### src/rtl/a_sqrtb_if.sv
// Operand/result handshake bundle for the a*floor(sqrt(b)) unit.
interface a_sqrtb_if;
    logic [7:0]  a_in;
    logic [7:0]  b_in;
    logic        in_ready;
    logic [11:0] y_out;
    logic        y_ready;

    modport master (output a_in, output b_in, output in_ready,
                    input  y_out, input  y_ready);
    modport slave  (input  a_in, input  b_in, input  in_ready,
                    output y_out, output y_ready);
endinterface

### src/rtl/a_sqrtb.sv
// Iterative y = a * floor(sqrt(b)): 4-cycle digit-by-digit root, then 4-cycle shift-add multiply.
module a_sqrtb (
    input  logic      clk,
    input  logic      rst,
    a_sqrtb_if.slave  bus
);
    localparam int unsigned AW = 8;
    localparam int unsigned RW = 4;
    localparam int unsigned YW = 12;

    localparam logic [1:0] S_IDLE = 2'd0;
    localparam logic [1:0] S_SQRT = 2'd1;
    localparam logic [1:0] S_MUL  = 2'd2;
    localparam logic [1:0] S_DONE = 2'd3;

    logic [1:0]    state_q, state_d;
    logic [AW-1:0] a_q, a_d;
    logic [AW-1:0] b_q, b_d;
    logic [RW-1:0] root_q, root_d;
    logic [YW-1:0] acc_q, acc_d;
    logic [1:0]    cnt_q, cnt_d;
    logic [YW-1:0] y_q, y_d;
    logic          rdy_q, rdy_d;

    logic [RW-1:0] trial;
    logic [AW-1:0] trial_sq;
    logic [YW-1:0] addend;

    assign trial    = root_q | (RW'(1) << cnt_q);
    assign trial_sq = AW'({4'd0, trial} * {4'd0, trial});
    assign addend   = YW'(a_q) << cnt_q;

    // Next-state and datapath updates.
    always_comb begin
        state_d = state_q;
        a_d     = a_q;
        b_d     = b_q;
        root_d  = root_q;
        acc_d   = acc_q;
        cnt_d   = cnt_q;
        y_d     = y_q;
        rdy_d   = rdy_q;
        case (state_q)
            S_IDLE, S_DONE: begin
                if (bus.in_ready) begin
                    a_d     = bus.a_in;
                    b_d     = bus.b_in;
                    root_d  = '0;
                    acc_d   = '0;
                    cnt_d   = 2'd3;
                    rdy_d   = 1'b0;
                    state_d = S_SQRT;
                end
            end
            S_SQRT: begin
                if (trial_sq <= b_q) root_d = trial;
                if (cnt_q == 2'd0) begin
                    cnt_d   = 2'd0;
                    state_d = S_MUL;
                end else begin
                    cnt_d = 2'(cnt_q - 2'd1);
                end
            end
            S_MUL: begin
                if (root_q[cnt_q]) acc_d = YW'(acc_q + addend);
                if (cnt_q == 2'd3) begin
                    y_d     = acc_d;
                    rdy_d   = 1'b1;
                    state_d = S_DONE;
                end else begin
                    cnt_d = 2'(cnt_q + 2'd1);
                end
            end
            default: state_d = S_IDLE;
        endcase
    end

    always_ff @(posedge clk) begin
        if (rst) begin
            state_q <= S_IDLE;
            a_q     <= '0;
            b_q     <= '0;
            root_q  <= '0;
            acc_q   <= '0;
            cnt_q   <= '0;
            y_q     <= '0;
            rdy_q   <= 1'b0;
        end else begin
            state_q <= state_d;
            a_q     <= a_d;
            b_q     <= b_d;
            root_q  <= root_d;
            acc_q   <= acc_d;
            cnt_q   <= cnt_d;
            y_q     <= y_d;
            rdy_q   <= rdy_d;
        end
    end

    assign bus.y_out   = y_q;
    assign bus.y_ready = rdy_q;
endmodule

### src/flat_wrapper.sv
// flat-port wrapper written by rule: the top's interface ports become plain ports
module a_sqrtb_flat 
  (clk, rst, bus_a_in, bus_b_in, bus_in_ready, bus_y_out, bus_y_ready);
  a_sqrtb_if bus_i ();
  input  logic clk;
  input  logic rst;
  input wire logic [$bits(bus_i.a_in)-1:0] bus_a_in;
  input wire logic [$bits(bus_i.b_in)-1:0] bus_b_in;
  input wire logic [$bits(bus_i.in_ready)-1:0] bus_in_ready;
  output wire logic [$bits(bus_i.y_out)-1:0] bus_y_out;
  output wire logic [$bits(bus_i.y_ready)-1:0] bus_y_ready;
  assign bus_i.a_in = bus_a_in;
  assign bus_i.b_in = bus_b_in;
  assign bus_i.in_ready = bus_in_ready;
  assign bus_y_out = bus_i.y_out;
  assign bus_y_ready = bus_i.y_ready;
  a_sqrtb u_core (.clk(clk), .rst(rst), .bus(bus_i));
endmodule
### config.mk
export PLATFORM = ihp-sg13g2
export DESIGN_NAME = a_sqrtb_flat
export DESIGN_NICKNAME = d
export VERILOG_FILES = /design/src/rtl/a_sqrtb_if.sv /design/src/rtl/a_sqrtb.sv /design/src/flat_wrapper.sv
export SDC_FILE = /design/constraint.sdc
export NUM_CORES = 1
export LEC_CHECK = 0
export BUFFER_PORTS_ARGS = -buffer_cell sg13g2_buf_2
export CAP_MARGIN = 10
export CELL_PAD_IN_SITES_DETAIL_PLACEMENT = 1
export CELL_PAD_IN_SITES_GLOBAL_PLACEMENT = 1
export CORE_MARGIN = 22
export CORE_UTILIZATION = 40
export CTS_BUF_LIST = sg13g2_buf_8 sg13g2_buf_16
export DETAILED_ROUTE_END_ITERATION = 8
export PLACE_DENSITY_LB_ADDON = 0.25
export SYNTH_ARGS = -nofsm -noshare
export SYNTH_HDL_FRONTEND = slang
export SYNTH_SLANG_ARGS = --single-unit
### constraint.sdc
create_clock -name clk -period 5.83 [get_ports clk]
set_input_delay 0.2915 -clock clk [delete_from_list [all_inputs] [get_ports clk]]
set_output_delay 0.2915 -clock clk [all_outputs]
set_load 0.01 [all_outputs]
### ihp-sg13g2_excerpts/config.mk
# Excerpt of ihp-sg13g2/config.mk
# The design's config.mk overrides what is set with ?=.
export DONT_USE_CELLS += \
sg13g2_lgcp_1 \
sg13g2_sighold \
sg13g2_slgcp_1 \
sg13g2_dfrbp_2
export IO_PLACER_V ?= Metal2
export IO_PLACER_H ?= Metal3
export MIN_ROUTING_LAYER    ?= Metal2
export MAX_ROUTING_LAYER    ?= Metal5
### ihp-sg13g2_excerpts/tech.lef
# Excerpt of ihp-sg13g2/lef/sg13g2_tech.lef
LAYER Metal2
  TYPE ROUTING ;
  DIRECTION VERTICAL ;
  PITCH 0.48 ;
  WIDTH 0.20 ;
END Metal2
LAYER Metal3
  TYPE ROUTING ;
  DIRECTION HORIZONTAL ;
  PITCH 0.42 ;
  WIDTH 0.20 ;
END Metal3
LAYER Metal4
  TYPE ROUTING ;
  DIRECTION VERTICAL ;
  PITCH 0.48 ;
  WIDTH 0.20 ;
END Metal4
LAYER Metal5
  TYPE ROUTING ;
  DIRECTION HORIZONTAL ;
  PITCH 0.42 ;
  WIDTH 0.20 ;
END Metal5
# Excerpt of ihp-sg13g2/lef/sg13g2_stdcell.lef
SITE CoreSite
  CLASS CORE ;
  SIZE 0.48 BY 3.78 ;
END CoreSite
### ihp-sg13g2_excerpts/setRC.tcl
# Excerpt of ihp-sg13g2/setRC.tcl
# kohm/um and pF/um, for estimates until the routed wires are extracted.
set_layer_rc -layer Metal2 -resistance 2.53519E-03 -capacitance 1.69121E-04
set_layer_rc -layer Metal3 -resistance 1.54329E-03 -capacitance 1.82832E-04
set_layer_rc -layer Metal4 -resistance 6.31424E-04 -capacitance 1.66454E-04
set_layer_rc -layer Metal5 -resistance 6.84051E-04 -capacitance 8.57431E-05
set_wire_rc -signal -resistance 2.07259E-03 -capacitance 1.73072E-04
set_wire_rc -clock -resistance 2.48603E-03 -capacitance 1.44812E-04
### ihp-sg13g2_excerpts/cells.lib
/* An excerpt, not the whole library; the values are those that the flow read. It holds, for a
   selection of cell families, the type with the most total area after synthesis (run 1). It also
   covers part of the worst setup path after synthesis (run 1). Some of that path's arcs have their
   delay table, in full. Of an arc's conditions, only those that set its delay on the path are kept.
   Further tables are examples, with their first few index points only. Other cells, attributes and
   tables are omitted. */
/* ihp-sg13g2/lib/sg13g2_stdcell_typ_1p20V_25C.lib */
library (sg13g2_stdcell_typ_1p20V_25C) {
  delay_model : table_lookup;
  capacitive_load_unit (1,pf);
  leakage_power_unit : "1pW";
  time_unit : "1ns";
  voltage_unit : "1V";
  input_threshold_pct_fall : 50;
  input_threshold_pct_rise : 50;
  nom_temperature : 25;
  nom_voltage : 1.2;
  output_threshold_pct_fall : 50;
  output_threshold_pct_rise : 50;
  slew_lower_threshold_pct_fall : 20;
  slew_lower_threshold_pct_rise : 20;
  slew_upper_threshold_pct_fall : 80;
  slew_upper_threshold_pct_rise : 80;
  operating_conditions (sg13g2_stdcell_typ_1p20V_25C) {
    process : 1;
    temperature : 25;
    voltage : 1.2;
  }
  power_lut_template (POWER_7x7ds1) {
    variable_1 : input_transition_time;
    variable_2 : total_output_net_capacitance;
  }
  lu_table_template (TIMING_DELAY_7x7ds1) {
    variable_1 : input_net_transition;
    variable_2 : total_output_net_capacitance;
  }
  power_lut_template (passive_POWER_7x1ds1) {
    variable_1 : input_transition_time;
  }
  cell (sg13g2_a21oi_1) {
    area : 9.072;
    cell_leakage_power : 114.477;
    pin (Y) {
      direction : "output";
      function : "!((A1*A2)+B1)";
    }
    pin (A1) {
      direction : "input";
      capacitance : 0.00301392;
    }
    pin (A2) {
      direction : "input";
      capacitance : 0.00304949;
    }
    pin (B1) {
      direction : "input";
      capacitance : 0.00287829;
    }
  }
  cell (sg13g2_dfrbpq_1) {
    area : 48.9888;
    cell_leakage_power : 510.516;
    pin (Q) {
      direction : "output";
      function : "IQ";
    }
    pin (CLK) {
      direction : "input";
      capacitance : 0.00276968;
      internal_power () {
        rise_power (passive_POWER_7x1ds1) {
          index_1 ("0.0186, 0.0966, 0.174");
          values ( \
            "0.0110468, 0.0106605, 0.0106869" \
          );
        }
      }
    }
    pin (D) {
      direction : "input";
      capacitance : 0.00141962;
    }
    pin (RESET_B) {
      direction : "input";
      capacitance : 0.00508666;
    }
    ff (IQ,IQN) {
      clear : "RESET_B'";
      clocked_on : "CLK";
      next_state : "D";
    }
  }
  cell (sg13g2_mux2_2) {
    area : 19.9584;
    pin (X) {
      direction : "output";
      function : "(!S*A0)+(S*A1)";
      timing () {
        related_pin : "S";
        timing_sense : negative_unate;
        timing_type : combinational;
        when : "(A0 * !A1)";
        cell_fall (TIMING_DELAY_7x7ds1) {
          index_1 ("0.0186, 0.0966, 0.174, 0.3294, 0.6408, 1.263, 2.5074");
          index_2 ("0.001, 0.0468, 0.078, 0.1296, 0.216, 0.36, 0.6");
          values ( \
            "0.15996, 0.238554, 0.27659, 0.335951, 0.43254, 0.592519, 0.858846", \
            "0.193317, 0.272163, 0.310003, 0.369416, 0.466192, 0.626262, 0.892759", \
            "0.214624, 0.293276, 0.331283, 0.390525, 0.48729, 0.647503, 0.913652", \
            "0.245266, 0.323874, 0.36169, 0.42102, 0.517797, 0.677954, 0.944068", \
            "0.28999, 0.36845, 0.406695, 0.465923, 0.56268, 0.722743, 0.98889", \
            "0.352524, 0.431608, 0.469421, 0.528779, 0.62552, 0.785975, 1.05203", \
            "0.437078, 0.517357, 0.555379, 0.61486, 0.71183, 0.872073, 1.13843" \
          );
        }
      }
    }
    pin (A0) {
      direction : "input";
      capacitance : 0.00277208;
    }
    pin (A1) {
      direction : "input";
      capacitance : 0.00287527;
    }
    pin (S) {
      direction : "input";
      capacitance : 0.00504218;
    }
  }
  cell (sg13g2_nand2_1) {
    area : 7.2576;
    cell_leakage_power : 81.2456;
    pin (Y) {
      direction : "output";
      function : "!(A*B)";
      internal_power () {
        related_pin : "B";
        rise_power (POWER_7x7ds1) {
          index_1 ("0.0186, 0.0966");
          index_2 ("0.001, 0.0234, 0.039");
          values ( \
            "0.00191815, 0.00206323, 0.00203896", \
            "0.00176814, 0.00192937, 0.00193448" \
          );
        }
      }
    }
    pin (A) {
      direction : "input";
      capacitance : 0.00288593;
    }
    pin (B) {
      direction : "input";
      capacitance : 0.00297812;
    }
  }
  cell (sg13g2_nand4_1) {
    area : 10.8864;
    pin (Y) {
      direction : "output";
      function : "!(A*B*C*D)";
      timing () {
        related_pin : "B";
        timing_sense : negative_unate;
        timing_type : combinational;
        cell_fall (TIMING_DELAY_7x7ds1) {
          index_1 ("0.0186, 0.0966, 0.174, 0.3294, 0.6408, 1.263, 2.5074");
          index_2 ("0.001, 0.0234, 0.039, 0.0648, 0.108, 0.18, 0.3");
          values ( \
            "0.0712232, 0.249198, 0.371532, 0.573904, 0.912287, 1.4768, 2.41725", \
            "0.0971045, 0.281225, 0.404159, 0.607289, 0.945852, 1.51009, 2.45048", \
            "0.115536, 0.311595, 0.435433, 0.638403, 0.97753, 1.54208, 2.48256", \
            "0.142168, 0.366828, 0.495835, 0.701153, 1.0408, 1.60588, 2.54714", \
            "0.179651, 0.458491, 0.602686, 0.821321, 1.16821, 1.73442, 2.67545", \
            "0.235331, 0.597597, 0.774187, 1.02576, 1.4034, 1.98936, 2.93715", \
            "0.322433, 0.80121, 1.02814, 1.34115, 1.78887, 2.44142, 3.4374" \
          );
        }
      }
    }
    pin (A) {
      direction : "input";
      capacitance : 0.00287103;
    }
    pin (B) {
      direction : "input";
      capacitance : 0.00301034;
    }
    pin (C) {
      direction : "input";
      capacitance : 0.00302907;
    }
    pin (D) {
      direction : "input";
      capacitance : 0.00299934;
    }
  }
  cell (sg13g2_nor2_1) {
    area : 7.2576;
    cell_leakage_power : 82.9235;
    pin (Y) {
      direction : "output";
      function : "!(A+B)";
    }
    pin (A) {
      direction : "input";
      capacitance : 0.00304068;
    }
    pin (B) {
      direction : "input";
      capacitance : 0.00291906;
    }
  }
  cell (sg13g2_nor3_2) {
    area : 16.3296;
    pin (Y) {
      direction : "output";
      function : "!(A+B+C)";
      timing () {
        related_pin : "A";
        timing_sense : negative_unate;
        timing_type : combinational;
        cell_fall (TIMING_DELAY_7x7ds1) {
          index_1 ("0.0186, 0.0966, 0.174, 0.3294, 0.6408, 1.263, 2.5074");
          index_2 ("0.001, 0.0468, 0.078, 0.1296, 0.216, 0.36, 0.6");
          values ( \
            "0.0262725, 0.0810748, 0.116136, 0.173623, 0.269644, 0.42869, 0.693746", \
            "0.0566135, 0.128272, 0.165481, 0.22373, 0.319471, 0.478643, 0.74375", \
            "0.0743555, 0.164919, 0.207855, 0.270521, 0.368586, 0.527861, 0.792652", \
            "0.0987933, 0.220839, 0.274707, 0.350323, 0.459083, 0.62431, 0.890151", \
            "0.131998, 0.302776, 0.376038, 0.474456, 0.609862, 0.800712, 1.08347", \
            "0.173993, 0.417637, 0.521407, 0.656807, 0.839378, 1.0822, 1.41932", \
            "0.224347, 0.56549, 0.717142, 0.913593, 1.16654, 1.502, 1.94158" \
          );
        }
      }
    }
    pin (A) {
      direction : "input";
      capacitance : 0.00575969;
    }
    pin (B) {
      direction : "input";
      capacitance : 0.0057518;
    }
    pin (C) {
      direction : "input";
      capacitance : 0.00557185;
    }
  }
  cell (sg13g2_o21ai_1) {
    area : 9.072;
    cell_leakage_power : 126.64;
    pin (Y) {
      direction : "output";
      function : "!((A1+A2)*B1)";
    }
    pin (A1) {
      direction : "input";
      capacitance : 0.00337155;
    }
    pin (A2) {
      direction : "input";
      capacitance : 0.0033406;
    }
    pin (B1) {
      direction : "input";
      capacitance : 0.00320963;
    }
  }
}
# --- After elaboration in Yosys (flattened, before gate mapping) ---
# Cells that the tools add are included.
word_totals:
  ff_bits: 49
  input_bits: 19
  out_inout_bits: 13
  elab_cells: 57
op_classes:
  addsub: 3
  n_mul: 1
  magnitude_cmp: 2
  n_eq_ne: 9
  shift: 2
  n_mux: 19
  bitwise: 1
  n_reduce_logical: 12
op_table:
  columns: ["op", "n"]
  rows:
  - ["12-bit two-way mux", 2]
  - ["12-bit one-hot mux with 2 select lines", 1]
  - ["12-bit adder", 1]
  - ["2-bit two-way mux", 6]
  - ["2-bit one-hot mux with 3 select lines", 2]
  - ["8-bit by 2-bit << shifter with 12-bit output", 1]
  - ["3-bit AND reduction", 3]
  - ["8-bit less-or-equal comparator", 1]
  - ["4-bit by 4-bit multiplier with 8-bit output", 1]
  - ["4-bit two-way mux", 2]
  - ["4-bit one-hot mux with 2 select lines", 1]
  - ["2-bit AND reduction", 4]
  - ["2-bit == test, second input constant", 3]
  - ["2-bit by 1-bit inequality test with 1-bit output, second input constant", 3]
  - ["2-bit zero test", 2]
  - ["2-bit inequality test, second input constant", 2]
  - ["4-bit OR", 1]
  - ["2-bit nonzero test", 2]
  - ["1-bit by 2-bit << shifter with 4-bit output, first input constant", 1]
  - ["2-bit by 3-bit < comparator with 1-bit output, second input constant", 1]
  - ["1-bit two-way mux", 3]
  - ["2-bit by 1-bit adder with 2-bit output, second input constant", 1]
  - ["1-bit binary-select mux with 2-bit select", 1]
  - ["2-bit by 1-bit == test with 1-bit output, second input constant", 1]
  - ["3 further kinds", 3]

# --- Logic depth before layout (Yosys ltp) ---
# Gate-level depths: netlist (run 1).
logic_depth:
  depth_word: 6
  mapped_depth: 13
  mapped_depth_nobuf: 11

# --- Least setup slack after synthesis (run 1) ---
# Ideal clock, no wire load.
synth_path:
  path_kind: "register to register"
  from: "register u_core.cnt_q[0]"
  to: "register u_core.y_q[11], in the netlist u_core.bus.y_out[11]"
  setup_ns: 0.121
  arrival_time_ns: 1.817
  required_ns: 5.709
  setup_slack_ns: 3.892
  path_stages_with_launch: 13
  n_path_buf: 1
  synth_period_minus_slack_ns: 1.938
  path_cell_list: "dfrbpq_1 > buf_8 > mux2_2 > o21ai_1 > nor3_1 > or4_1 > a221oi_1 > nor3_2 > o21ai_1 > nand4_1 > a21oi_2 > mux2_1 > nor2_1"
synth_between:
  elab_chain_cells: 3
  word_cells_on_any_way: 7
  cone_classes: "add/sub: 1; eq/ne: 1; shift: 1; mux: 3; reduce/logical: 1"
synth_rtl:
  columns: ["element", "line_no", "rtl"]
  rows:
  - ["from (decl)", "a_sqrtb.sv:21", "logic [1:0] cnt_q, cnt_d;"]
  - ["from (signal assigned)", "a_sqrtb.sv:94", "cnt_q <= cnt_d;"]
  - ["8-bit by 2-bit << shifter with 12-bit output / 1-bit binary-select mux with 2-bit select (equally long branches)", "a_sqrtb.sv:31, a_sqrtb.sv:65", null]
  - ["12-bit adder / 1-bit two-way mux (equally long branches)", "a_sqrtb.sv:65", "if (root_q[cnt_q]) acc_d = YW'(acc_q + addend);"]
  - ["12-bit two-way mux", "a_sqrtb.sv:65", null]
  - ["to (signal assigned)", "a_sqrtb.sv:95", "y_q <= y_d;"]
  - ["to (decl)", "a_sqrtb.sv:22", "logic [YW-1:0] y_q, y_d;"]
# Parallel ways exist; a longest one is shown, timed or not. The select of a mux whose other input is x is not followed.
# A chain may end at the register's enable or synchronous reset.

# --- Final worst setup path (run 1) ---
layout_path:
  from: "register u_core.cnt_q[0]"
  to: "register u_core.acc_q[9]"
layout_between:
  elab_chain_cells: 4
  word_cells_on_any_way: 6
  cone_classes: "add/sub: 1; shift: 1; mux: 4"
layout_rtl:
  columns: ["element", "line_no", "rtl"]
  rows:
  - ["8-bit by 2-bit << shifter with 12-bit output / 1-bit binary-select mux with 2-bit select (equally long branches)", "a_sqrtb.sv:31, a_sqrtb.sv:65", null]
  - ["12-bit adder / 1-bit two-way mux (equally long branches)", "a_sqrtb.sv:65", null]
  - ["12-bit two-way mux (*)", "a_sqrtb.sv:65", null]
  - ["12-bit one-hot mux with 2 select lines (*)", "a_sqrtb.sv:43", "case (state_q)"]
  - ["to (signal assigned)", "a_sqrtb.sv:84", "acc_q <= '0;"]
  - ["to (signal assigned)", "a_sqrtb.sv:93", "acc_q <= acc_d;"]
  - ["to (decl)", "a_sqrtb.sv:20", "logic [YW-1:0] acc_q, acc_d;"]
# Every way passes the cells marked *; elsewhere a longest branch is shown, timed or not. The select of a mux whose other input is x is not followed.

# --- The excerpt's cells in the synthesized netlist (run 1) ---
synth_cell_usage:
  columns: ["cell_type", "n", "total_area_um2"]
  rows:
  - ["dfrbpq_1", 49, 2400.5]
  - ["nand2_1", 61, 442.7]
  - ["a21oi_1", 47, 426.4]
  - ["nor2_1", 44, 319.3]
  - ["o21ai_1", 30, 272.2]
  - ["nand4_1", 3, 32.7]
  - ["nor3_2", 2, 32.7]
  - ["mux2_2", 1, 20.0]
  - ["other types (25)", 165, 1770.2]
  - ["total", 402, 5716.6]

# --- Worst setup path after synthesis (run 1), arc by arc ---
# Ideal clock, no wire load.
synth_launch:
  path_kind: "register to register"
  launch_clock_arrival_ns: 0.0000
synth_path_arcs:
  columns: ["cell_type", "pins", "edges", "input_slew_ns", "fanout", "output_load_pF", "arc_delay_ns", "out_arrival_ns"]
  rows:
  - ["dfrbpq_1", "CLK to Q", "rise to rise", 0.0000, 1, 0.0087, 0.1698, 0.1698]
  - ["buf_8", "A to X", "rise to rise", 0.0467, 8, 0.0383, 0.0842, 0.2540]
  - ["mux2_2", "S to X", "rise to fall", 0.0336, 6, 0.0180, 0.1956, 0.4496]
  - ["o21ai_1", "A2 to Y", "fall to rise", 0.0593, 5, 0.0165, 0.1856, 0.6352]
  - ["nor3_1", "C to Y", "rise to fall", 0.1982, 1, 0.0026, 0.0692, 0.7044]
  - ["or4_1", "A to X", "fall to fall", 0.0535, 5, 0.0144, 0.2501, 0.9545]
  - ["a221oi_1", "B2 to Y", "fall to rise", 0.0785, 1, 0.0057, 0.1716, 1.1261]
  - ["nor3_2", "A to Y", "rise to fall", 0.1423, 4, 0.0110, 0.0852, 1.2113]
  - ["o21ai_1", "A2 to Y", "fall to rise", 0.0556, 3, 0.0088, 0.1283, 1.3396]
  - ["nand4_1", "B to Y", "rise to fall", 0.1256, 1, 0.0060, 0.1460, 1.4856]
  - ["a21oi_2", "A2 to Y", "fall to rise", 0.1130, 3, 0.0107, 0.1122, 1.5978]
  - ["mux2_1", "S to X", "rise to fall", 0.0774, 1, 0.0031, 0.1698, 1.7676]
  - ["nor2_1", "A to Y", "fall to rise", 0.0356, 1, 0.0014, 0.0495, 1.8172]
synth_path_end:
  arrival_time_ns: 1.8172
  required_ns: 5.7087
  setup_slack_ns: 3.8915

==> metrics.txt, run 1 <==
slowest cell delay on critical path roughly 0.28 ns; Design Power 961.2 uW; Max-slew headroom 0.8373; Worst Hold Endpoint u_core.b_q[3]$_SDFFE_PP0P_; Net Sw Frac 0.2741; sequential-to-total area share from yosys stat 0.4199; min-delay src bus_b_in[3]; min cycle time layout roughly 2.4 ns; Mapped Avg Cell Area approximately 14 um^2; final instance area between 6000 and 7000 um^2; CP Cell Sequence buf_1, mux2_2, o21ai_1, nor3_1, or4_1, a221oi_1, nor3_2, o21ai_1, a21oi_1, nor3_2, nand2_1, a221oi_1; Residual DRC 0; CTS max path bufs 2; Clock Skew roughly 0.0039 ns; Fmax about 420 MHz; Initial DRC Count 190; hold crit path type primary input to flip-flop; Setup crit start kind flip-flop; Nets 516; Comb pwr share 0.251; clock share of power 0.217; first-pass GRT wire length 19,060 um; Leakage ~430 nW; die area ~27,000 um^2; Critical Path RT around 5.9 ns; number of buffer and inverter stages on the critical path 1; #FFs+latches synth 49; GR Overflow Total 0; Sink Count 49; Starting Density 0.4099; DRT Pass-1 Iters 4; CP arrival ~2.4 ns; class of the most critical setup path flip-flop to flip-flop; WL final 11,680 um; Slowest cell on crit path or4_1; number of max-fanout violations in the final report 0; # resized after CTS 0; FF-to-FF End u_core.acc_q[9]$_SDFFE_PP0P_; crit-path max FO 7; worst-skew pair later-pin latency around 0.18 ns; Synth warnings 1; RSZ-0062 raised after global routing false; CTS Hold Bufs 0; CTS tree done; cell area power density approximately 150 nW/um^2; Core Region 13,950 um^2; Max rail drop VDD 1.843 mV; ANT nets after route 0; vias per inst 5.831; initial antenna violation count 0; mapped cell area 5717 um^2; RePlAce Congestion just under 0.5; routed len/inst around 23 um; family with the most delay on the worst path compound AO/OA/AOI/OAI gates; diode count 0; Placed Area roughly 6400 um^2; Area growth syn-to-layout 15.71%; unique cell type count in the Yosys netlist 33; sequential power share 0.531; setup slack, reg-to-reg between 3 and 4 ns; largest net degree at the start of global routing 9; cts bufs inserted 9; final-report hold violation count 0; clk root buf buf_8; Hold Path Depth 3; H-Tree Depth 3; worst r2r src u_core.cnt_q[0]$_SDFFE_PP0P_; row count 31; crit share post-route 0.4080; routed via count approximately 2,900; postcts setup bufs 0; vias in the first global route around 3,000; die height about 160 um; tap cells 0; Final setup viols 0; share of cells above drive strength 1 0.08964; Die Wd about 160 um; Gate Count Post-Synth ~400; DPL Wire Length between 9000 and 10,000 um; clk slew on worst S/H paths approximately 0.030 ns; gr usage total 0.06183; I/O pin total 32; Max-cap violations 0; reg2reg path depth 12; Slew @ Worst Pin ~0.4 ns; Main synth FF type dfrbpq_1; IO Port Bufs 31; run status finished, final reports clean; fin. max-slew vios 0; setup_tns 0 ns; crit path capture type flip-flop; switching power 263.4 uW; Power Internal about 700 uW
==> cells in the mapped netlist (2+ instances only) <==
| master | number | area (um^2) |
|---|---|---|
| o21ai_1 | 30 | 272.2 |
| nor3_1 | 14 | 127.0 |
| nor2_1 | 44 | 319.3 |
| a21oi_1 | 47 | 426.4 |
| nand4_1 | 3 | 32.66 |
| xnor2_1 | 10 | 145.2 |
| or4_1 | 3 | 43.55 |
| xor2_1 | 5 | 72.58 |
| or2_1 | 5 | 45.36 |
| and2_1 | 6 | 54.43 |
| nand2b_1 | 9 | 81.65 |
| inv_1 | 18 | 97.98 |
| nor3_2 | 2 | 32.66 |
| a221oi_1 | 10 | 145.2 |
| nand3_1 | 11 | 99.79 |
| nand3b_1 | 2 | 25.40 |
| a22oi_1 | 16 | 173.6 |
| nor2b_1 | 6 | 54.43 |
| buf_1 | 21 | 152.4 |
| nor4_1 | 4 | 43.55 |
| dfrbpq_1 | 49 | 2400 |
| and3_1 | 5 | 63.50 |
| nand2_1 | 61 | 442.7 |
| mux2_1 | 11 | 199.6 |
| a21o_1 | 2 | 25.40 |
==> power by group through the flow <==
stage / clock network, mW / logic (mW) / registers (mW)
floorplan: 0 / 0.186 / 0.507
global route: 0.229 / 0.271 / 0.514
detailed placement: 0 / 0.240 / 0.515
global placement: 0 / 0.234 / 0.514
CTS: 0.216 / 0.241 / 0.511
finish: 0.209 / 0.241 / 0.511
==> cell type report <==
cell class,instances,area (um^2)
repair buffers,59,484.4
clock inverters,7,38.10
tie cells,49,355.6
clock buffers,9,212.3
flip-flops and latches,49,2400
fillers,1028,7334
inverters,18,97.98
multi-input cells,311,3026
==> flip-flops by register name, indices dropped and copies added (netlist names) <==
register	cells
u_core.cnt_q	2
u_core.bus.y_ready	1
u_core.b_q	8
u_core.bus.y_out	12
u_core.root_q	4
u_core.state_q	2
u_core.acc_q	12
u_core.a_q	8
==> worst reg2reg max path, stage by stage (launching register included) <==
cell and delay (ns):
dfrbpq_1 0.23, buf_1 0.22, mux2_2 0.26, o21ai_1 0.23, nor3_1 0.09, or4_1 0.28
a221oi_1 0.19, nor3_2 0.10, o21ai_1 0.15, a21oi_1 0.11, nor3_2 0.13, nand2_1 0.09
a221oi_1 0.16
==> worst max path at each step <==
stage                                 start                                 to  slack, ns  depth (start not counted)
3_3_place_gp   u_core.cnt_q[0]$_SDFFE_PP0P_  u_core.bus.y_out[11]$_SDFFE_PP0P_       3.57                         12
6_report       u_core.cnt_q[0]$_SDFFE_PP0P_       u_core.acc_q[9]$_SDFFE_PP0P_       3.45                         12
3_5_place_dp   u_core.cnt_q[0]$_SDFFE_PP0P_       u_core.acc_q[9]$_SDFFE_PP0P_       3.46                         12
4_1_cts        u_core.cnt_q[0]$_SDFFE_PP0P_       u_core.acc_q[9]$_SDFFE_PP0P_       3.45                         12
2_1_floorplan  u_core.cnt_q[0]$_SDFFE_PP0P_  u_core.bus.y_out[11]$_SDFFE_PP0P_       3.89                         12
5_1_grt        u_core.cnt_q[1]$_SDFFE_PP0P_      u_core.root_q[1]$_SDFFE_PP0P_       3.26                         14
==> layer usage <==
metal / routed length (um) / GRT usage
Metal2: 6313 / 0.1586
Metal3: 5084 / 0.09618
Metal4: 278 / 0
Metal5: 0 / 0
==> cell usage in the layout, fill, tap and decap left out, types with 2 or more instances in the layout <==
master / n
buf_1: 28
and3_1: 5
inv_1: 25
dfrbpq_1: 49
xor2_1: 5
nor2_1: 44
mux2_1: 11
nor4_1: 4
a221oi_1: 10
nand2_1: 61
or2_1: 5
nand3_1: 11
or4_1: 3
buf_8: 9
and2_1: 6
nor2b_1: 6
nand3b_1: 2
xnor2_1: 10
nand2b_1: 9
tiehi: 49
nor3_1: 14
a22oi_1: 16
nand4_1: 3
buf_2: 31
o21ai_1: 30
nor3_2: 2
a21o_1: 2
a21oi_1: 47
==> per-stage QoR <==
| step | hold WS, ns | util | cells | setup WS (ns) |
|---|---|---|---|---|
| finish | 0.2865 | 0.4742 | 502 | 3.451 |
| global placement | 0.2855 | 0.4563 | 486 | 3.572 |
| CTS | 0.2721 | 0.4742 | 502 | 3.451 |
| detailed placement | 0.2937 | 0.4563 | 486 | 3.461 |
| floorplan | 0.2776 | - | 450 | 3.892 |
| global route | 0.2771 | 0.4742 | 502 | 3.260 |
==> kinds of logic after synthesis <==
kind of cell / Yosys count / share of synthesized area
AO/OA/AOI/OAI: 106 / 0.1849
XOR/XNOR: 15 / 0.03809
buffers and inverters: 41 / 0.04951
flip-flops: 49 / 0.4199
multiplexers: 13 / 0.04507
other: 1 / 0.001270
AND/OR/NAND/NOR: 177 / 0.2612
Note: power is estimated with default switching activity, not from simulation.
==> run 2: changes to the inputs <==
==> constraint.sdc (replaced) <==
create_clock -name clk -period 2.3 [get_ports clk]
set_input_delay 0.115 -clock clk [delete_from_list [all_inputs] [get_ports clk]]
set_output_delay 0.115 -clock clk [all_outputs]
set_load 0.01 [all_outputs]
==> run 2 against run 1 <==
  * Clock skew about the same
  * Worst setup slack worse by 3.3 ns
  * Critical path type unchanged
  * Clock power rose to 2.5 times the previous value
  * Total power rose to 2.5 times the previous value
  * First-iteration DRC count down 21%
==> metrics.txt, run 2 (synthesized netlist as in run 1, its figures left out) <==
run status finished, final reports clean (unchanged); Comb pwr share 0.252 (was 0.251); Finished Core Util 0.4783 (was 0.4742); Hold Path Depth 3 (unchanged); DP Cell Count 488 (was 486); pre-CTS setup slack 0.05486 ns (was 3.461 ns); Clock Skew 0.004377 ns (was 0.003898 ns); CTS Hold Bufs 0 (unchanged); IO Port Bufs 31 (unchanged); share of cells above drive strength 1 0.09430 (was 0.08964); Nets 523 (was 516); RePlAce Congestion 0.4966 (was 0.4944); gr usage total 0.06285 (was 0.06183); die area 26,750 um^2 (unchanged); WL final 12,060 um (was 11,680 um); crit share post-route 0.9276 (was 0.4080); Power Internal 1.775 mW (was 697.3 uW); crit path capture type flip-flop (unchanged); H-Tree Depth 3 (unchanged); Residual DRC 0 (unchanged); CP arrival 2.17 ns (was 2.41 ns); Final setup viols 0 (unchanged); cell area power density 366.6 nW/um^2 (was 145.3 nW/um^2); Max-cap violations 0 (unchanged); diode count 0 (unchanged); Leakage 427.8 nW (was 430.8 nW); Placed Area 6379 um^2 (was 6365 um^2); Metal4 Wirelength 157 um (was 278 um); I/O pin total 32 (unchanged); tap cells 0 (unchanged); Fmax 468.7 MHz (was 420.4 MHz); worst-skew pair later-pin latency 0.18 ns (about the same); min cycle time layout 2.133 ns (was 2.379 ns); vias per inst 5.857 (was 5.831); Metal2 WL 6666 um (was 6313 um); switching power 670.1 uW (was 263.4 uW); vias in the first global route 3,107 (was 3,048); Non-Filler Instances 509 (was 502); largest net degree at the start of global routing 9 (unchanged); worst setup margin 0.1666 ns (was 3.451 ns); Initial DRC Count 150 (was 190); row count 31 (unchanged); Max-slew headroom 0.8359 (was 0.8373); Starting Density 0.4099 (unchanged); class of the most critical setup path flip-flop to flip-flop (unchanged); cts bufs inserted 9 (unchanged); CTS max path bufs 2 (unchanged); Setup crit start kind flip-flop (unchanged); clock share of power 0.217 (about the same); Net Sw Frac 0.2740 (was 0.2741); Multi-input gate area 3026 um^2 (unchanged); final instance area 6672 um^2 (was 6615 um^2); die height 163.6 um (unchanged); first-pass GRT wire length 19,430 um (was 19,060 um); Area growth syn-to-layout 16.69% (was 15.71%); Reg area 2402 um^2 (was 2400 um^2); hold crit path type primary input to flip-flop (unchanged); Sink Count 49 (unchanged); sequential power share 0.531 (about the same); CTS tree done (unchanged); initial antenna violation count 0 (unchanged); Max rail drop VDD 6.254 mV (was 1.843 mV); fin. max-slew vios 0 (unchanged); setup_tns 0 ns (unchanged); ANT nets after route 0 (unchanged); reg2reg path depth 13 (was 12); most common cell after layout, fill and taps aside nand2_1 (unchanged); DRT Pass-1 Iters 4 (unchanged); Critical Path RT 2.33 ns (was 5.86 ns); Design Power 2.446 mW (was 961.2 uW); Core Region 13,950 um^2 (unchanged); routed len/inst 23.69 um (was 23.26 um); max layer used Metal4 (unchanged); Die Wd 163.6 um (unchanged); crit-path max FO 7 (unchanged); clk root buf buf_8 (unchanged); Min Hold Slack 0.1038 ns (was 0.2865 ns); Slew @ Worst Pin 0.4116 ns (was 0.4079 ns); clk slew on worst S/H paths 0.03 ns (about the same); final-report hold violation count 0 (unchanged); most frequent cells in the layout nand2_1 (61), tiehi (49), dfrbpq_1 (48) (was nand2_1 (61), dfrbpq_1 (49), tiehi (49)); GR Overflow Total 0 (unchanged); DPL Wire Length 9452 um (was 9163 um); number of max-fanout violations in the final report 0 (unchanged); # fillers 1,029 (was 1,028); Metal3 WL 5233 um (was 5084 um); routed via count 2,981 (was 2,927)
-- run 2: area by class of cell --
type	instances	area share
multi-input combinational	311	0.4536
sequential	49	0.3601
timing repair buffer	66	0.08077
tie	49	0.05330
clock buffer	9	0.03182
inverter	18	0.01469
clock inverter	7	0.005711
-- run 2: worst paths after layout --
| check | from | to | slack (ns) |
|---|---|---|---|
| worst max-delay path | u_core.cnt_q[0]$_SDFFE_PP0P_ | u_core.acc_q[9]$_SDFFE_PP0P_ | 0.17 |
| worst min-delay path | bus_b_in[2] | u_core.b_q[2]$_SDFFE_PP0P_ | 0.10 |
| worst max register to register | u_core.cnt_q[0]$_SDFFE_PP0P_ | u_core.acc_q[9]$_SDFFE_PP0P_ | 0.17 |
| worst min register to register | u_core.bus.y_out[0]$_SDFFE_PP0P_ | u_core.bus.y_out[0]$_SDFFE_PP0P_ | 0.29 |
-- run 2: repair_timing --
| action | CTS | global route |
|---|---|---|
| setup buffers | 0 | 5 |
| setup endpoints to repair | 0 | 8 |
| resized for setup | 0 | 2 |
| hold endpoints to repair | 0 | 0 |
-- run 2: layer usage --
metal | global-route usage | up-vias
Metal1 | - | 1598
Metal2 | 0.1612 | 1356
Metal4 | 0.0001726 | 0
Metal3 | 0.09763 | 27
Metal5 | 0 | -
-- run 2: power by group through the flow --
| stage | Combinational, mW | Sequential [mW] | Clock, mW |
|---|---|---|---|
| after floorplan | 0.471 | 1.28 | 0 |
| after global routing | 0.683 | 1.31 | 0.580 |
| final | 0.617 | 1.30 | 0.530 |
| after global placement | 0.590 | 1.31 | 0 |
| after detailed placement | 0.606 | 1.31 | 0 |
| after CTS | 0.608 | 1.30 | 0.546 |
-- run 2: worst max-delay path, stage by stage, from the launching register on --
cell and delay (ns):
dfrbpq_2 0.22, buf_2 0.14, or2_1 0.10, a22oi_1 0.13
buf_1 0.12, o21ai_1 0.12, and4_1 0.24, a221oi_1 0.13
nor3_2 0.16, nand2_1 0.15, and3_1 0.12, nor3_2 0.12
nand2_1 0.08, a221oi_1 0.16
==> run 3: changes to the inputs <==
==> constraint.sdc (replaced) <==
create_clock -name clk -period 1.8 [get_ports clk]
set_input_delay 0.09 -clock clk [delete_from_list [all_inputs] [get_ports clk]]
set_output_delay 0.09 -clock clk [all_outputs]
set_load 0.01 [all_outputs]
==> run 3 against run 2 <==
  * Register-to-register slack lost 0.47 ns
  * The run now ends with setup timing unresolved
  * Via count is 15% higher
  * Cell count up 15%
  * Critical path type unchanged
  * Maximum frequency rose by 1.3%
  * First-iteration DRC count rose by 33%
  * Sequential power is 28% higher
  * Clock power grew 29%
  * Flip-flop and latch count unchanged
  * Worst setup slack got worse by 0.47 ns
  * Largest power group unchanged
  * Routed wire length up 17%
  * Non-clock buffer count grew 77
  * Critical endpoint unchanged
  * Sequential share of layout area is 3.9 points lower
==> metrics.txt, run 3 (synthesized netlist as in run 1, its figures left out) <==
run status finished with violations (was finished, final reports clean); failing checks setup timing; Reg area 2406 um^2 (was 2402 um^2); first-pass GRT wire length 20,980 um (was 19,430 um); routed len/inst 24.02 um (was 23.69 um); RePlAce Congestion 0.4967 (was 0.4966); Non-Filler Instances 586 (was 509); Final setup viols 16 (was 0); gr usage total 0.06783 (was 0.06285); tap cells 0 (unchanged); Starting Density 0.4099 (unchanged); CTS Hold Bufs 0 (unchanged); Core Region 13,950 um^2 (unchanged); DPL Wire Length 10,130 um (was 9452 um); Die Wd 163.6 um (unchanged); CP arrival 2.14 ns (was 2.17 ns); Clock Skew 0.004987 ns (was 0.004377 ns); # fillers 1,027 (was 1,029); Max rail drop VDD 5.014 mV (was 6.254 mV); cell area power density 464.5 nW/um^2 (was 366.6 nW/um^2); diode count 0 (unchanged); clk root buf buf_8 (unchanged); GR Overflow Total 0 (unchanged); Slowest cell on crit path mux4_1 (was and4_1); Slew @ Worst Pin 0.3467 ns (was 0.4116 ns); DP Cell Count 546 (was 488); Residual DRC 0 (unchanged); Sink Count 49 (unchanged); largest net degree at the start of global routing 9 (unchanged); CP Cell Sequence buf_8, mux4_1, a221oi_1, o21ai_1, and4_1, a221oi_1, nor3_2, o21ai_1, buf_2, a21oi_2, nor3_2, nand2_1, a221oi_1 (was buf_2, or2_1, a22oi_1, buf_1, o21ai_1, and4_1, a221oi_1, nor3_2, nand2_1, and3_1, nor3_2, nand2_1, a221oi_1); slowest cell delay on critical path 0.29 ns (was 0.24 ns); Area growth syn-to-layout 31.20% (was 16.69%); Net Sw Frac 0.2855 (was 0.2740); I/O pin total 32 (unchanged); die area 26,750 um^2 (unchanged); Comb pwr share 0.326 (was 0.252); reg2reg path depth 13 (unchanged); setup slack, reg-to-reg -0.31 ns (was 0.17 ns); die height 163.6 um (unchanged); clk slew on worst S/H paths 0.04 ns (was 0.03 ns); sequential power share 0.477 (was 0.531); Multi-input gate area 3132 um^2 (was 3026 um^2); Nets 600 (was 523); FF-to-FF End u_core.acc_q[9]$_SDFFE_PP0P_ (unchanged); hold crit path type primary input to flip-flop (unchanged); clock share of power 0.197 (was 0.217); Worst Hold Endpoint u_core.b_q[4]$_SDFFE_PP0P_ (was u_core.b_q[2]$_SDFFE_PP0P_); row count 31 (unchanged); worst setup margin -0.3067 ns (was 0.1666 ns); min cycle time layout 2.107 ns (was 2.133 ns); Leakage 372.4 nW (was 427.8 nW); initial antenna violation count 0 (unchanged); Finished Core Util 0.5377 (was 0.4783); CTS tree done (unchanged); routed via count 3,418 (was 2,981); DRT Pass-1 Iters 4 (unchanged); CTS max path bufs 2 (unchanged); Critical Path RT 1.84 ns (was 2.33 ns); min-delay src bus_b_in[4] (was bus_b_in[2]); cell mode on critical path a221oi_1; cts bufs inserted 9 (unchanged); IO Port Bufs 31 (unchanged); fin. max-slew vios 0 (unchanged); Fmax 474.7 MHz (was 468.7 MHz); ANT nets after route 0 (unchanged); final-report hold violation count 0 (unchanged); switching power 994.5 uW (was 670.1 uW); vias per inst 5.833 (was 5.857); Setup crit start kind flip-flop (unchanged); Power Internal 2.489 mW (was 1.775 mW); Hold Path Depth 3 (unchanged); WL final 14,080 um (was 12,060 um); Max-cap violations 0 (unchanged); crit path capture type flip-flop (unchanged); number of max-fanout violations in the final report 0 (unchanged); worst-skew pair later-pin latency 0.18 ns (about the same); Max-slew headroom 0.8617 (was 0.8359); H-Tree Depth 3 (unchanged); RSZ-0062 raised after global routing true; worst r2r src u_core.cnt_q[0]$_SDFFE_PP0P_ (unchanged); class of the most critical setup path flip-flop to flip-flop (unchanged); crit-path max FO 4 (was 7); vias in the first global route 3,397 (was 3,107); Initial DRC Count 200 (was 150); most frequent cells in the layout buf_1 (95), nand2_1 (58), tiehi (49) (was nand2_1 (61), tiehi (49), dfrbpq_1 (48)); crit share post-route 1.170 (was 0.9276); Min Hold Slack 0.08110 ns (was 0.1038 ns); most common cell after layout, fill and taps aside buf_1 (was nand2_1); share of cells above drive strength 1 0.1451 (was 0.09430)
## run 3: cell types whose count changed in the layout (fill, tap and decap cells not counted), moves of 6 or more
cell | before | now
buf_2 | 33 | 40
a21oi_2 | 1 | 7
a21oi_1 | 47 | 41
buf_1 | 33 | 95
## run 3: what timing repair did
item | CTS | global route
pin swaps | 12 | 21
gates resized for setup | 11 | 32
endpoints found under the setup margin | 16 | 23
setup buffers | 7 | 28
## run 3: worst max-delay path by stage
stage          depth (start not counted)                           endpoint                    startpoint  slack, ns
2_1_floorplan                         12  u_core.bus.y_out[11]$_SDFFE_PP0P_  u_core.cnt_q[0]$_SDFFE_PP0P_       -0.1
3_3_place_gp                          15      u_core.root_q[2]$_SDFFE_PP0P_  u_core.cnt_q[0]$_SDFFE_PP0P_      -0.11
3_5_place_dp                          13       u_core.acc_q[9]$_SDFFE_PP0P_  u_core.cnt_q[0]$_SDFFE_PP0P_      -0.23
4_1_cts                               12       u_core.acc_q[9]$_SDFFE_PP0P_  u_core.cnt_q[0]$_SDFFE_PP0P_      -0.20
5_1_grt                               14      u_core.acc_q[11]$_SDFFE_PP0P_  u_core.cnt_q[0]$_SDFFE_PP0P_      -0.40
6_report                              13       u_core.acc_q[9]$_SDFFE_PP0P_  u_core.cnt_q[0]$_SDFFE_PP0P_      -0.31
## run 3: per-layer routing
metal	share of wire	track usage	vias to the layer above	wire length, um
Metal1	-	-	1755	-
Metal2	0.55	0.1778	1548	7748
Metal3	0.39	0.1024	115	5502
Metal4	0.059	0.0003452	0	827
Metal5	0	0	-	0
## run 3: layout make-up
cell class	count	share of cell area
clock buffers	9	0.02830
inverters	18	0.01330
flip-flops and latches	49	0.3208
tie cells	49	0.04741
multi-input cells	311	0.4175
clock inverters	7	0.005080
repair buffers	143	0.1676
## run 3: stage by stage
step                      total power, mW  setup slack, ns  area [um^2]  setup TNS [ns]
after detailed placement            2.585          -0.2310         6822          -2.760
after global placement              2.555          -0.1115         6822          -1.084
after floorplan                     2.244         -0.09791         6066         -0.2930
final                               3.484          -0.3067         7501          -3.509
after CTS                           3.307          -0.2042         7169          -2.061
after global routing                3.672          -0.4030         7501          -5.807
## run 3: worst max-delay path: cells and delay by family, from the launching register on
kind,cells,cell delay (ns)
DFF,1,0.22
buffers and inverters,2,0.20
and+or+nand+nor,4,0.45
muxes,1,0.29
AOI/OAI and AO/OA,6,0.81
## run 3: power by group through the flow
stage	registers [mW]	logic [mW]	clock network, mW
final	1.66	1.14	0.685
after global routing	1.67	1.25	0.753
after CTS	1.65	0.953	0.701
after detailed placement	1.67	0.918	0
after global placement	1.66	0.893	0
after floorplan	1.64	0.603	0
